[config.mk]
export PLATFORM = ihp-sg13g2
export DESIGN_NAME = load_store_unit
export DESIGN_NICKNAME = d
export VERILOG_FILES = /design/src/rtl/load_store_unit_pkg.sv /design/src/rtl/load_store_unit_lane_mux.sv /design/src/rtl/load_store_unit.sv
export SDC_FILE = /design/constraint.sdc
export NUM_CORES = 1
export LEC_CHECK = 0
export BUFFER_PORTS_ARGS = -buffer_cell sg13g2_buf_2
export CORE_MARGIN = 35
export CORE_UTILIZATION = 30
export CTS_BUF_LIST = sg13g2_buf_8
export CTS_CLUSTER_DIAMETER = 200
export DETAILED_ROUTE_END_ITERATION = 6
export PLACE_DENSITY = 0.58
export SETUP_SLACK_MARGIN = 0.2
export SLEW_MARGIN = 15
export SYNTH_ARGS = -nofsm -noshare
export SYNTH_HDL_FRONTEND = slang
export SYNTH_SLANG_ARGS = --single-unit
export TNS_END_PERCENT = 10
[constraint.sdc]
create_clock -name clk -period 1.9 [get_ports clk]
set_input_delay 0.19 -clock clk [delete_from_list [all_inputs] [get_ports clk]]
set_output_delay 0.19 -clock clk [all_outputs]
set_load 0.02 [all_outputs]
[src/rtl/load_store_unit_pkg.sv]
// Shared definitions for the load/store unit: RV32I size codes, FSM states
// and the legality checks used on every incoming request.
package load_store_unit_pkg;

  localparam logic [2:0] F3_B  = 3'b000;
  localparam logic [2:0] F3_H  = 3'b001;
  localparam logic [2:0] F3_W  = 3'b010;
  localparam logic [2:0] F3_BU = 3'b100;
  localparam logic [2:0] F3_HU = 3'b101;

  typedef enum logic {
    ST_IDLE  = 1'b0,
    ST_WRITE = 1'b1
  } lsu_state_e;

  // Reserved size codes, and unsigned variants used with a store.
  function automatic logic is_illegal(input logic [2:0] f3, input logic we);
    return (f3 == 3'b011) || (f3 == 3'b110) || (f3 == 3'b111) || (we && f3[2]);
  endfunction

  // Halfwords need an even byte address, words a multiple of four.
  function automatic logic is_misaligned(input logic [2:0] f3, input logic [1:0] lo);
    return (((f3 == F3_H) || (f3 == F3_HU)) && lo[0]) ||
           ((f3 == F3_W) && (lo != 2'b00));
  endfunction

endpackage

[src/rtl/load_store_unit_lane_mux.sv]
// Byte/halfword lane handling: extracts and extends load data from a memory
// word, and builds the merged word for a sub-word store.
module lsu_lane_mux
  import load_store_unit_pkg::*;
(
  input  logic [31:0] mem_rd,
  input  logic [31:0] wdata,
  input  logic [1:0]  byte_off,
  input  logic [2:0]  funct3,
  output logic [31:0] load_data,
  output logic [31:0] merge_data
);

  logic [7:0]  lane_byte;
  logic [15:0] lane_half;
  logic        is_byte;
  logic        is_half;
  logic [3:0]  lane_sel;
  logic        unused_wdata_hi;

  // Only the low halfword of the store data can ever land in memory here.
  assign unused_wdata_hi = ^wdata[31:16];

  assign is_byte = (funct3[1:0] == 2'b00);
  assign is_half = (funct3[1:0] == 2'b01);

  // Pick the addressed byte and halfword out of the fetched word.
  always_comb begin
    lane_byte = mem_rd[7:0];
    case (byte_off)
      2'd0: lane_byte = mem_rd[7:0];
      2'd1: lane_byte = mem_rd[15:8];
      2'd2: lane_byte = mem_rd[23:16];
      2'd3: lane_byte = mem_rd[31:24];
      default: lane_byte = mem_rd[7:0];
    endcase
    lane_half = byte_off[1] ? mem_rd[31:16] : mem_rd[15:0];
  end

  // Sign- or zero-extend according to the size code; unknown codes yield 0.
  always_comb begin
    load_data = 32'h0;
    case (funct3)
      F3_B:  load_data = {{24{lane_byte[7]}}, lane_byte};
      F3_BU: load_data = {24'h0, lane_byte};
      F3_H:  load_data = {{16{lane_half[15]}}, lane_half};
      F3_HU: load_data = {16'h0, lane_half};
      F3_W:  load_data = mem_rd;
      default: load_data = 32'h0;
    endcase
  end

  // Per byte lane: replace with store data when the lane is addressed,
  // otherwise keep the old memory contents.
  for (genvar gi = 0; gi < 4; gi++) begin : g_lane
    localparam logic [1:0] LANE = 2'(gi);
    assign lane_sel[gi] = (is_byte && (byte_off == LANE)) ||
                          (is_half && (byte_off[1] == LANE[1]));
    assign merge_data[8*gi +: 8] = !lane_sel[gi] ? mem_rd[8*gi +: 8] :
                                   is_half       ? wdata[8*(gi%2) +: 8] :
                                                   wdata[7:0];
  end

endmodule

[src/rtl/load_store_unit.sv]
// Load/store unit: converts RV32I byte/half/word accesses into word accesses
// on a single-port data memory, using a two-cycle read-modify-write for
// sub-word stores.
module load_store_unit
  import load_store_unit_pkg::*;
#(
  parameter int ADDR_W = 8
) (
  input  logic              clk,
  input  logic              rst_n,
  input  logic              req,
  input  logic              req_we,
  input  logic [2:0]        funct3,
  input  logic [31:0]       addr,
  input  logic [31:0]       wdata,
  output logic [31:0]       rdata,
  output logic              stall,
  output logic              err,
  output logic              err_sticky,
  output logic [ADDR_W-1:0] mem_addr,
  output logic              mem_we,
  output logic [31:0]       mem_wd,
  input  logic [31:0]       mem_rd
);

  lsu_state_e        state_reg;
  lsu_state_e        state_next;
  logic [31:0]       merge_q;
  logic [ADDR_W-1:0] addr_q;
  logic [31:0]       load_data;
  logic [31:0]       merge_data;
  logic              bad_access;
  logic              accept;
  logic              rmw_start;
  logic              unused_addr_hi;

  // Byte address bits above the memory's reach simply alias.
  assign unused_addr_hi = ^addr[31:ADDR_W+2];

  lsu_lane_mux u_lane_mux (
    .mem_rd     (mem_rd),
    .wdata      (wdata),
    .byte_off   (addr[1:0]),
    .funct3     (funct3),
    .load_data  (load_data),
    .merge_data (merge_data)
  );

  assign bad_access = is_illegal(funct3, req_we) || is_misaligned(funct3, addr[1:0]);
  assign accept     = req && (state_reg == ST_IDLE) && !bad_access;
  assign err        = req && (state_reg == ST_IDLE) && bad_access;
  assign rmw_start  = accept && req_we && (funct3 != F3_W);

  // Next state and memory-side outputs; WRITE ignores the request inputs.
  always_comb begin
    state_next = state_reg;
    mem_we     = 1'b0;
    mem_addr   = addr[ADDR_W+1:2];
    mem_wd     = wdata;
    stall      = 1'b0;
    rdata      = 32'h0;
    case (state_reg)
      ST_IDLE: begin
        if (accept) begin
          if (!req_we) begin
            rdata = load_data;
          end else if (funct3 == F3_W) begin
            mem_we = 1'b1;
          end else begin
            stall      = 1'b1;
            state_next = ST_WRITE;
          end
        end
      end
      ST_WRITE: begin
        mem_we     = 1'b1;
        mem_addr   = addr_q;
        mem_wd     = merge_q;
        state_next = ST_IDLE;
      end
      default: state_next = ST_IDLE;
    endcase
  end

  // State register plus the RMW merge buffer and sticky error flag.
  always_ff @(posedge clk or negedge rst_n) begin
    if (!rst_n) begin
      state_reg  <= ST_IDLE;
      merge_q    <= 32'h0;
      addr_q     <= '0;
      err_sticky <= 1'b0;
    end else begin
      state_reg <= state_next;
      if (rmw_start) begin
        merge_q <= merge_data;
        addr_q  <= addr[ADDR_W+1:2];
      end
      if (err) begin
        err_sticky <= 1'b1;
      end
    end
  end

endmodule

# Word level (Yosys, flattened, before mapping)
# Cells that the tools add are included.
[op_classes]
eq_ne = 12
n_mux = 22
n_bitwise = 2
reduce_logical = 29
[op_table]
columns = ["op", "n"]
rows = [
  ["one-hot mux 32 bit (5 select lines)", 1],
  ["2-to-1 mux 32 bit", 4],
  ["2-to-1 mux 8 bit", 6],
  ["one-hot mux 8 bit (4 select lines)", 1],
  ["2-to-1 mux 16 bit", 1],
  ["logical AND 1 bit", 14],
  ["equality test 3 bit (second input constant)", 4],
  ["logical OR 1 bit", 10],
  ["2-to-1 mux 1 bit", 7],
  ["equality test 3 x 2 -> 1 bit (second input constant)", 2],
  ["equality test 2 x 1 -> 1 bit (second input constant)", 2],
  ["equality test 2 bit (second input constant)", 2],
  ["zero test 2 bit", 2],
  ["one-hot mux 1 bit (2 select lines)", 2],
  ["equality test 3 x 1 -> 1 bit (second input constant)", 1],
  ["zero test 3 bit", 1],
  ["inequality test 3 x 2 -> 1 bit (second input constant)", 1],
  ["inverter 1 bit", 2],
  ["nonzero test 2 bit", 1],
  ["zero test 1 bit", 1],
]
[word_totals]
reg_bits = 42
input_bits = 103
out_inout_bits = 76
elab_cells = 69

# Longest topological paths before layout
# Gate-level depths: netlist (run 1).
[depth]
ltp_word = 9
mapped_depth = 8
mapped_depth_nobuf = 4

# Cells and area by module
# A second synthesis (run 1) with hierarchy kept.
[hier_totals]
hier_cells = 321
hier_area_um2 = 6117.6
[modules_own_cells]
columns = ["module", "n_inst", "cells_each", "area_per_inst_um2", "seq_area_each_um2"]
rows = [
  ["load_store_unit", 1, 182, 4204.0, 2057.5],
  ["lsu_lane_mux", 1, 139, 1913.7, 0.0],
]

# Worst setup path before layout (run 1)
# Ideal clock, no wire load.
[synth_path]
kind = "input to output"
from = "input addr[1]"
to = "output rdata[21]"
t_arrival_ns = 0.993
slack_ns = 0.717
cell_stages = 7
path_buffers = 3
path_cell_list = "buf_8 -> o21ai_1 -> a21oi_2 -> or4_2 -> buf_4 -> buf_4 -> a21oi_1"
[synth_via]
elab_chain_len = 8
word_cells_on_any_way = 16
[synth_lines]
columns = ["item", "line_no", "source"]
rows = [
  ["from (decl)", "load_store_unit.sv:14", "input logic [31:0] addr,"],
  ["branches (longest 6 deep; another with one-hot mux 32 bit (5 select lines))", "n/a", ""],
  ["2-to-1 mux 32 bit *", "load_store_unit.sv:64", "if (accept) begin"],
  ["2-to-1 mux 32 bit *", "load_store_unit.sv:62", "case (state_reg)"],
  ["to (decl)", "load_store_unit.sv:16", "output logic [31:0] rdata,"],
]
# Mark *: on every way between the ends.

# Final worst setup path (run 1)
[layout_path]
from = "input funct3[1]"
to = "output rdata[11]"
[layout_via]
elab_chain_len = 9
word_cells_on_any_way = 22
[layout_lines]
columns = ["item", "line_no", "source"]
rows = [
  ["from (decl)", "load_store_unit.sv:13", "input logic [2:0] funct3,"],
  ["equality test 3 x 2 -> 1 bit (tied with other cells)", "load_store_unit_pkg.sv:18", "return (f3 == 3'b011) || (f3 == 3'b110) || (f3 == 3'b111) || (we && f3[2]);"],
  ["logical OR 1 bit, on equally long branches", "load_store_unit_pkg.sv:18, load_store_unit_pkg.sv:23", ""],
  ["logical OR 1 bit or logical AND 1 bit (tied branches)", "load_store_unit_pkg.sv:18, load_store_unit_pkg.sv:23", ""],
  ["logical OR 1 bit, on equally long branches", "load_store_unit_pkg.sv:18, load_store_unit_pkg.sv:23", ""],
  ["logical OR 1 bit", "load_store_unit.sv:49", "assign bad_access = is_illegal(funct3, req_we) || is_misaligned(funct3, addr[1:0]);"],
  ["zero test 1 bit", "load_store_unit.sv:50", "assign accept = req && (state_reg == ST_IDLE) && !bad_access;"],
  ["logical AND 1 bit", "load_store_unit.sv:50", ""],
  ["2-to-1 mux 32 bit *", "load_store_unit.sv:64", ""],
  ["2-to-1 mux 32 bit *", "load_store_unit.sv:62", ""],
]
# Every way passes the cells marked *; elsewhere a longest branch is shown, timed or not.

==> impl_results.md, run 1 <==
- P&R area growth vs syn: 22.3%
- Clock Latency Late Sink: 0.17 ns
- DIE WIDTH: 214 µm
- Core Box Area: 0.0201 mm²
- Slew Limit Headroom: 84.2%
- Filler instances: 1324
- Max-fanout violation count: 0
- Leak Pwr: 822 nW
- Antenna diodes: 0
- Clk_skew: 0.00310 ns
- Die Y: 214 µm
- Synthesis Warnings: 1
- Mean post-synth cell area: 18.2 µm²
- Dpl hpwl: 18.0 mm
- Mean routed wirelength per cell: 39.7 µm
- Final Cell Area: 0.00762 mm²
- Main combinational cell family by area after synthesis: multiplexers
- F_max: 630 MHz
- Register area share after synthesis: 33.0%
- Via count: 3232
- Proportion of synthesized area in mux cells: 37.3%
- Max-cap check violation count: 0
- CTS Buf Count: 9
- Setup TNS Final: 0 ns
- CTS Hold Buffers Added: 0
- XOR/XNOR share of the synthesized area: 0%
- CTS tree: done
- Crit path DAT: 1.40 ns
- Fin nets: 619
- Yosys top cell by area: mux2_1
- Worst Max-Slew Pin Slew: 0.396 ns
- RSZ-0062 raised after global routing: false
- Synth Flop Type: dfrbpq_1
- Power share of the clock group: 21.9%
- CTS resizes: 0
- RePlAce Congestion: 0.577
- CTS clk-pin slew, worst paths: 0.03 ns
- Max-slew violations: 0
- Dpl cell area: 0.00737 mm²
- H-tree lvl count: 3
- Period utilization: 83.5%
- Antenna-violating nets left: 0
- Final setup vio count: 0
- Number of port buffers: 156
- Synth Cell Area: 0.00623 mm²
- Vias in the first global route: 3413
- Rows: 37
- Syn Nets: 446
- Biggest regs: merge_q: 32 flops, addr_q: 8 flops
- Share of post-route cells with drive strength above 1: 33.5%
- Crit start category: primary input
- Maximum vdd drop: 3800 µV
- Synth top area cells: mux2_1 (37%), dfrbpq_1 (33%), a21oi_1 (5.5%), nand2_1 (3.0%), buf_16 (2.9%)
- Well tap count: 0
- Worst Setup SP: funct3[1]
- Top reg by flops: merge_q
- Switching power: 0.583 mW
- Initial DRC Count: 201
- CTS sink count: 42
- Drt pass-1 iters: 4
- Gr usage total: 5.83%
- Critical path capture point type: output port
- Switching Fraction: 21.1%
- Minimum clock period: 1.59 ns
- Seq cells post-synth: 42
- Antenna violations before repair: 0
- Ports: 179
- Worst hold slack: 0.218 ns
- Worst r2r src: state_reg$_DFF_PN0_
- Critical Path Fanout Max: 8
- Pin count of the biggest net entering global routing: 9
- Worst Hold Class: in2async
- Combinational Power Share: 20.3%
- Number of setup buffers added after CTS: 0
- Final Total Pwr: 2.76 mW
- Starting Density: 30.9%
- CTS Buffer Depth: 2
- Synth unique cells: 29
- Final hold viol count: 0
- Die area: 0.0458 mm²
- First-pass GRT wire length: 28.2 mm
- Post-synth top area share: 37.0%
- Status: finished, final reports clean
- Cell Count, Final, Fillers Out: 520
- PD cells: 362 mW/mm²
- Post-Place Cells: 505
- Cells after Synth: 343
- GRT overflow: 0
- Crit Path Class: in2out
- Clock root cell: buf_8
- DR DRC count: 0
- Post-DR vias/cell: 6.22
- R2R depth: 5
- Simple-Gate Fraction of Synth Area: 9.99%
- Cell with the most instances after synthesis: mux2_1
- Sequential power share: 57.8%
- Most common library cells after synthesis: mux2_1 (127), dfrbpq_1 (42), a21oi_1 (38)
- Post-Route WL: 20.6 mm
- CP required: 1.71 ns
- Post-synthesis compound-gate area fraction: 9.84%
- Max reg flops: 32
- Internal Power: 2.18 mW
==> worst max-delay path: stages <==
cell     delay, ns
buf_2         0.09
buf_1         0.16
nor2b_1       0.31
and2_1        0.29
a22oi_1       0.12
a21oi_1       0.10
buf_2         0.13
==> path summary, 6_finish.rpt <==
check,to,slack (ns)
max in group asynchronous,merge_q[5]$_DFFE_PN0P_,1.20
min,merge_q[26]$_DFFE_PN0P_,0.22
max,rdata[11],0.31
min reg2reg,err_sticky$_DFFE_PN0P_,0.31
min in group clk,addr_q[3]$_DFFE_PN0P_,0.22
max reg2reg,merge_q[6]$_DFFE_PN0P_,0.54
==> logic make-up after synthesis <==
family | count (synthesis)
simple gates | 71
mux | 128
flops | 42
buf+inv | 41
compound gates | 61
==> area by class of cell <==
cell class,instances,area [µm²],share of cell area (%)
Inverter,5,27.2,0.357
Clock inverter,6,32.7,0.429
Timing Repair Buffer,198,1730,22.7
Sequential cell,42,2060,27.0
Multi-Input combinational cell,260,3560,46.7
Clock buffer,9,212,2.79
==> metal layers <==
layer	vias to the layer above	track usage, %	routed length [µm]
Metal2	1511	14.1	10300
Metal3	113	9.65	9550
Metal5	-	0	0
Metal1	1608	-	-
Metal4	0	0	757
==> through the flow <==
step | utilization [%] | setup slack, ns
2_1_floorplan | - | 0.717
3_3_place_gp | 36.6 | 0.360
3_5_place_dp | 36.6 | 0.342
4_1_cts | 37.8 | 0.335
5_1_grt | 37.8 | 0.210
6_report | 37.8 | 0.314
==> placed cells by master (no fill, tap or decap), types with 3 or more instances in the layout <==
cell      netlist  routed
o21ai_1         3       3
a21oi_1        38      38
buf_1           5      38
nand2_1        26      26
buf_8           6       9
nor3_1          3       3
a22oi_1        10      10
dfrbpq_1       42      42
nand2b_1       12      12
mux2_1        127     127
buf_2          15     160
nor2_1          6       6
inv_1           5      11
a21o_1          7       7
nor2b_1         6       6
nand3_1         8       8
==> power by group through the flow <==
stage	clock network [mW]	logic, mW	registers (mW)
4_1_cts	0.622	0.563	1.60
2_1_floorplan	0	0.390	1.57
6_report	0.605	0.560	1.59
3_3_place_gp	0	0.550	1.60
5_1_grt	0.648	0.612	1.61
3_5_place_dp	0	0.559	1.61
No activity file was read; power rests on OpenSTA's default activity.
==> run 2, diff against run 1 <==
- ABC_AREA: not set -> 1
- PLACE_DENSITY: 0.58 -> 0.57
- clock period: 1.9 -> 1.5 ns (I/O delays scaled with it)
==> impl_results.md, run 2 <==
- Syn Nets: 603
- DR DRC count: 0
- Switching power: 0.781 mW
- F_max: 795 MHz
- Combinational Power Share: 20.8%
- Synth Flop Type: dfrbpq_1
- PD cells: 414 mW/mm²
- Status: finished, final reports clean
- Max-slew violations: 0
- Fin nets: 800
- Biggest regs: merge_q: 32 flops, addr_q: 8 flops
- Most common library cells after synthesis: nand2_1 (167), a21oi_1 (56), nand3_1 (49)
- Mean post-synth cell area: 13.2 µm²
- Fin worst setup slack: 0.241 ns
- Synth unique cells: 26
- Synth Cell Area: 0.00659 mm²
- CP peak stage delay: 0.14 ns
- Share of post-route cells with drive strength above 1: 30.2%
- DP Worst Slack: 0.0993 ns
- Max-cap check violation count: 0
- Worst Hold Class: in2reg
- Internal Power: 2.58 mW
- Cell Count, Final, Fillers Out: 701
- CP bufs+invs: 4
- Switching Fraction: 23.2%
- H-tree lvl count: 3
- Leak Pwr: 846 nW
- Antenna violations before repair: 0
- RePlAce Congestion: 0.587
- Register area share after synthesis: 31.2%
- Final setup vio count: 0
- Clock root cell: buf_8
- RSZ-0062 raised after global routing: true
- Crit start category: primary input
- Max reg flops: 32
- Filler instances: 1472
- Power share of the clock group: 22.2%
- Worst Max-Slew Pin Slew: 0.234 ns
- Clock Latency Late Sink: 0.17 ns
- Die Y: 218 µm
- Sequential power share: 57.0%
- Slew Limit Headroom: 90.7%
- Starting Density: 31.0%
- Dpl hpwl: 19.4 mm
- Initial DRC Count: 169
- CTS clk-pin slew, worst paths: 0.03 ns
- Highest-count cells in the layout ignoring fill and taps: nand2_1 (166), buf_2 (165), a21oi_1 (54), buf_1 (54), nand3_1 (49)
- Antenna diodes: 0
- Vias in the first global route: 4130
- Antenna-violating nets left: 0
- Clk_skew: 0.00292 ns
- Final Cell Area: 0.00812 mm²
- Highest routed layer: Metal4
- P&R area growth vs syn: 23.2%
- Setup TNS Final: 0 ns
- Max-fanout violation count: 0
- Cells after Synth: 500
- Worst hold slack: 0.156 ns
- Ports: 179
- CP max-delay cell: buf_1
- Post-DR vias/cell: 5.65
- Wl on Metal2: 10.3 mm
- Gr usage total: 5.90%
- Synth top area cells: dfrbpq_1 (31%), nand2_1 (18%), mux2_1 (8.8%), a21oi_1 (7.7%), nand3_1 (6.7%)
- Synthesis Warnings: 1
- Dpl cell area: 0.00776 mm²
- Well tap count: 0
- Die area: 0.0476 mm²
- Core Box Area: 0.0212 mm²
- Delay-heaviest family, CP: buffers and inverters
- Post-Place Cells: 681
- Via count: 3958
- Critical Path Fanout Max: 7
- Critical path capture point type: output port
- Drt pass-1 iters: 4
- Worst-path cell chain: buf_2 > buf_1 > nor2_2 > nor2_1 > nor2b_2 > buf_1 > a22oi_1 > a21oi_1 > buf_2
- Crit Path Class: in2out
- Post-Route WL: 22.0 mm
- CTS Buf Count: 9
- Number of port buffers: 156
- Maximum vdd drop: 25900 µV
- DR WL Metal4: 265 µm
- Period utilization: 83.9%
- Top reg by flops: merge_q
- Crit path DAT: 1.11 ns
- GRT overflow: 0
- CTS tree: done
- First-pass GRT wire length: 31.0 mm
- DIE WIDTH: 218 µm
- Yosys top cell by area: dfrbpq_1
- CTS sink count: 42
- Post-synth top area share: 31.2%
- Mean routed wirelength per cell: 31.4 µm
- Commonest non-fill, non-tap cell in the layout: nand2_1
- Pin count of the biggest net entering global routing: 9
- Minimum clock period: 1.26 ns
- CTS Buffer Depth: 2
- Routed wl Metal3: 11.5 mm
- Cell with the most instances after synthesis: nand2_1
- Seq cells post-synth: 42
- CP required: 1.35 ns
- Final hold viol count: 0
- Rows: 38
-- run 2: cell count changes in the layout (fill, tap and decap cells not counted), moves of 13 or more --
| cell | previous run | this run |
|---|---|---|
| buf_1 | 38 | 54 |
| nand3_1 | 8 | 49 |
| a21oi_1 | 38 | 54 |
| o21ai_1 | 3 | 33 |
| nand2_1 | 26 | 166 |
| inv_1 | 11 | 24 |
| mux2_1 | 127 | 32 |
-- run 2: power by group through the flow --
stage | Sequential, mW | Clock (mW) | Combinational (mW)
floorplan | 1.90 | 0 | 0.454
global placement | 1.93 | 0 | 0.684
detailed placement | 1.93 | 0 | 0.698
CTS | 1.92 | 0.767 | 0.702
global route | 1.94 | 0.807 | 0.780
finish | 1.92 | 0.746 | 0.698
-- run 2: cell type report --
cell class	count	area (µm²)	share of cell area (%)
Sequential cell	42	2060	25.4
Inverter	23	152	1.88
Clock buffer	9	212	2.61
Clock inverter	6	32.7	0.402
Multi-Input combinational cell	395	3660	45.0
Timing Repair Buffer	226	2010	24.7
-- run 2: path summary, 6_finish.rpt --
kind	depth (start not counted)	startpoint	to	slack, ns
setup / recovery	9	funct3[1]	rdata[9]	0.24
hold / removal	3	addr[6]	addr_q[4]$_DFFE_PN0P_	0.16
setup reg to reg	9	state_reg$_DFF_PN0_	merge_q[30]$_DFFE_PN0P_	0.32
hold reg to reg	2	merge_q[1]$_DFFE_PN0P_	merge_q[1]$_DFFE_PN0P_	0.29
max in group asynchronous	2	rst_n	merge_q[19]$_DFFE_PN0P_	0.96
min in group asynchronous	1	rst_n	merge_q[0]$_DFFE_PN0P_	0.24
-- run 2: worst min-delay path: stages --
cell and delay [ns]:
buf_2 0.06, nand3_1 0.04, nand2_1 0.05
-- run 2: routing by layer --
| metal | track usage [%] | vias to the layer above |
|---|---|---|
| Metal1 | - | 2089 |
| Metal5 | 0 | - |
| Metal4 | 0.00896 | 0 |
| Metal3 | 11.2 | 64 |
| Metal2 | 12.5 | 1805 |
-- run 2: metrics by stage --
stage               utilization [%]  power [mW]
floorplan                         -        2.36
global placement               36.5        2.61
detailed placement             36.5        2.63
CTS                            37.9        3.39
global route                   38.2        3.53
finish                         38.2        3.36
-- run 2: cells by family (layout without fill, tap and decap cells) --
kind of cell    count (synthesis)  in the layout  share of synthesized area [%]
simple gates                  255            255                           30.7
mux                            32             32                           8.81
buf+inv                        63            264                           13.6
compound gates                108            108                           15.7
flops                          42             42                           31.2
-- run 2: what timing repair did --
action | 4_1_cts | 5_1_grt
setup endpoints to repair | 60 | 45
pin swaps | 1 | 3
setup buffers | 3 | 2
hold buffers | 0 | 0
gates resized for setup | 4 | 15
==> run 3, diff against run 2 <==
- clock period: 1.5 -> 1.3 ns (I/O delays scaled with it)
==> impl_results.md, run 3 (same netlist as run 2, synthesis figures left out) <==
- Status: finished, final reports clean
- Vias in the first global route: 4309
- Starting Density: 31.0%
- Worst hold slack: 0.140 ns
- Number of port buffers: 156
- Worst Max-Slew Pin Slew: 0.222 ns
- Period utilization: 94.4%
- Well tap count: 0
- CTS sink count: 42
- CP required: 1.17 ns
- First-pass GRT wire length: 32.2 mm
- Gr usage total: 6.07%
- PD cells: 436 mW/mm²
- Post-Route WL: 22.8 mm
- Share of post-route cells with drive strength above 1: 39.9%
- RePlAce Congestion: 0.591
- Final setup vio count: 0
- Filler instances: 1368
- Commonest non-fill, non-tap cell in the layout: nand2_1
- Crit start category: flip-flop
- Die area: 0.0476 mm²
- Clock Latency Late Sink: 0.17 ns
- P&R area growth vs syn: 40.3%
- Fin nets: 810
- DR DRC count: 0
- Via count: 4073
- Drt pass-1 iters: 4
- CTS clk-pin slew, worst paths: 0.03 ns
- Post-DR vias/cell: 5.73
- Rows: 38
- Die Y: 218 µm
- Core Box Area: 0.0212 mm²
- Clock root cell: buf_8
- H-tree lvl count: 3
- Antenna-violating nets left: 0
- Minimum clock period: 1.23 ns
- Biggest regs: merge_q: 32 flops, addr_q: 8 flops
- Crit path DAT: 1.10 ns
- Slew Limit Headroom: 91.1%
- Final hold viol count: 0
- CTS Hold Buffers Added: 0
- Maximum vdd drop: 26800 µV
- Leak Pwr: 813 nW
- CTS tree: done
- Critical path capture point type: output port
- Mean routed wirelength per cell: 32.1 µm
- Highest-count cells in the layout ignoring fill and taps: nand2_1 (148), buf_2 (145), nand3_1 (49)
- Antenna diodes: 0
- Top reg by flops: merge_q
- Clk_skew: 0.00271 ns
- Crit Path Class: reg2out
- Initial DRC Count: 143
- Worst Hold Class: in2reg
- GRT overflow: 0
- Pin count of the biggest net entering global routing: 9
- Antenna violations before repair: 0
- Max-fanout violation count: 0
- Final Total Pwr: 4.03 mW
- Max reg flops: 32
- Critical Path Fanout Max: 6
- F_max: 815 MHz
- Dpl hpwl: 19.5 mm
- DIE WIDTH: 218 µm
- Ports: 179
- Max-cap check violation count: 0
- Max-slew violations: 0
- CTS Buffer Depth: 2
- CTS Buf Count: 9
- RSZ-0062 raised after global routing: true
## run 3: what timing repair did
action,CTS,global route
pin swaps,3,3
setup buffers,4,1
setup endpoints to repair,104,104
gates resized for setup,36,91
## run 3: final timing paths
path / startpoint / endpoint / slack, ns / depth (start not counted)
max: state_reg$_DFF_PN0_ / rdata[27] / 0.07 / 8
min: addr[7] / addr_q[5]$_DFFE_PN0P_ / 0.14 / 3
max reg2reg: state_reg$_DFF_PN0_ / merge_q[30]$_DFFE_PN0P_ / 0.25 / 10
min reg2reg: merge_q[13]$_DFFE_PN0P_ / merge_q[13]$_DFFE_PN0P_ / 0.29 / 2
max in group asynchronous: rst_n / merge_q[1]$_DFFE_PN0P_ / 0.76 / 3
min in group asynchronous: rst_n / err_sticky$_DFFE_PN0P_ / 0.20 / 1
## run 3: final cells by class
class                           instances  area [µm²]  share of cell area [%]
Clock buffer                            9         212                    2.30
Sequential cell                        42        2060                    22.3
Inverter                               23         167                    1.81
Clock inverter                          6        32.7                   0.353
Timing Repair Buffer                  236        2920                    31.6
Multi-Input combinational cell        395        3850                    41.6
## run 3: per-stage QoR
stage	instance area [µm²]	setup slack (ns)	cells	setup TNS [ns]	util [%]
2_1_floorplan	6590	0.280	500	0	-
3_3_place_gp	7960	0.0588	691	0	37.5
3_5_place_dp	7960	0.0515	691	0	37.5
4_1_cts	8480	0.0775	710	0	39.9
5_1_grt	9240	-0.0311	711	-0.341	43.5
6_report	9240	0.0727	711	0	43.5
## run 3: worst max-delay path, stage by stage (launching register included)
cell	delay, ns
dfrbpq_2	0.20
nor2_2	0.08
inv_2	0.04
nor3_2	0.11
nand2b_1	0.10
buf_8	0.12
buf_8	0.09
a21oi_1	0.07
buf_2	0.12
## run 3: routing by layer
| layer | vias up | GRT usage, % | wire length (µm) |
|---|---|---|---|
| Metal5 | - | 0 | 0 |
| Metal4 | 0 | 0.188 | 670 |
| Metal3 | 89 | 11.3 | 11600 |
| Metal2 | 1870 | 13.0 | 10600 |
| Metal1 | 2114 | - | - |
## run 3: report_power, final
group	switching [mW]	internal, mW	total [mW]
logic	0.504	0.428	0.933
registers	0.105	2.12	2.22
clock network	0.350	0.522	0.873
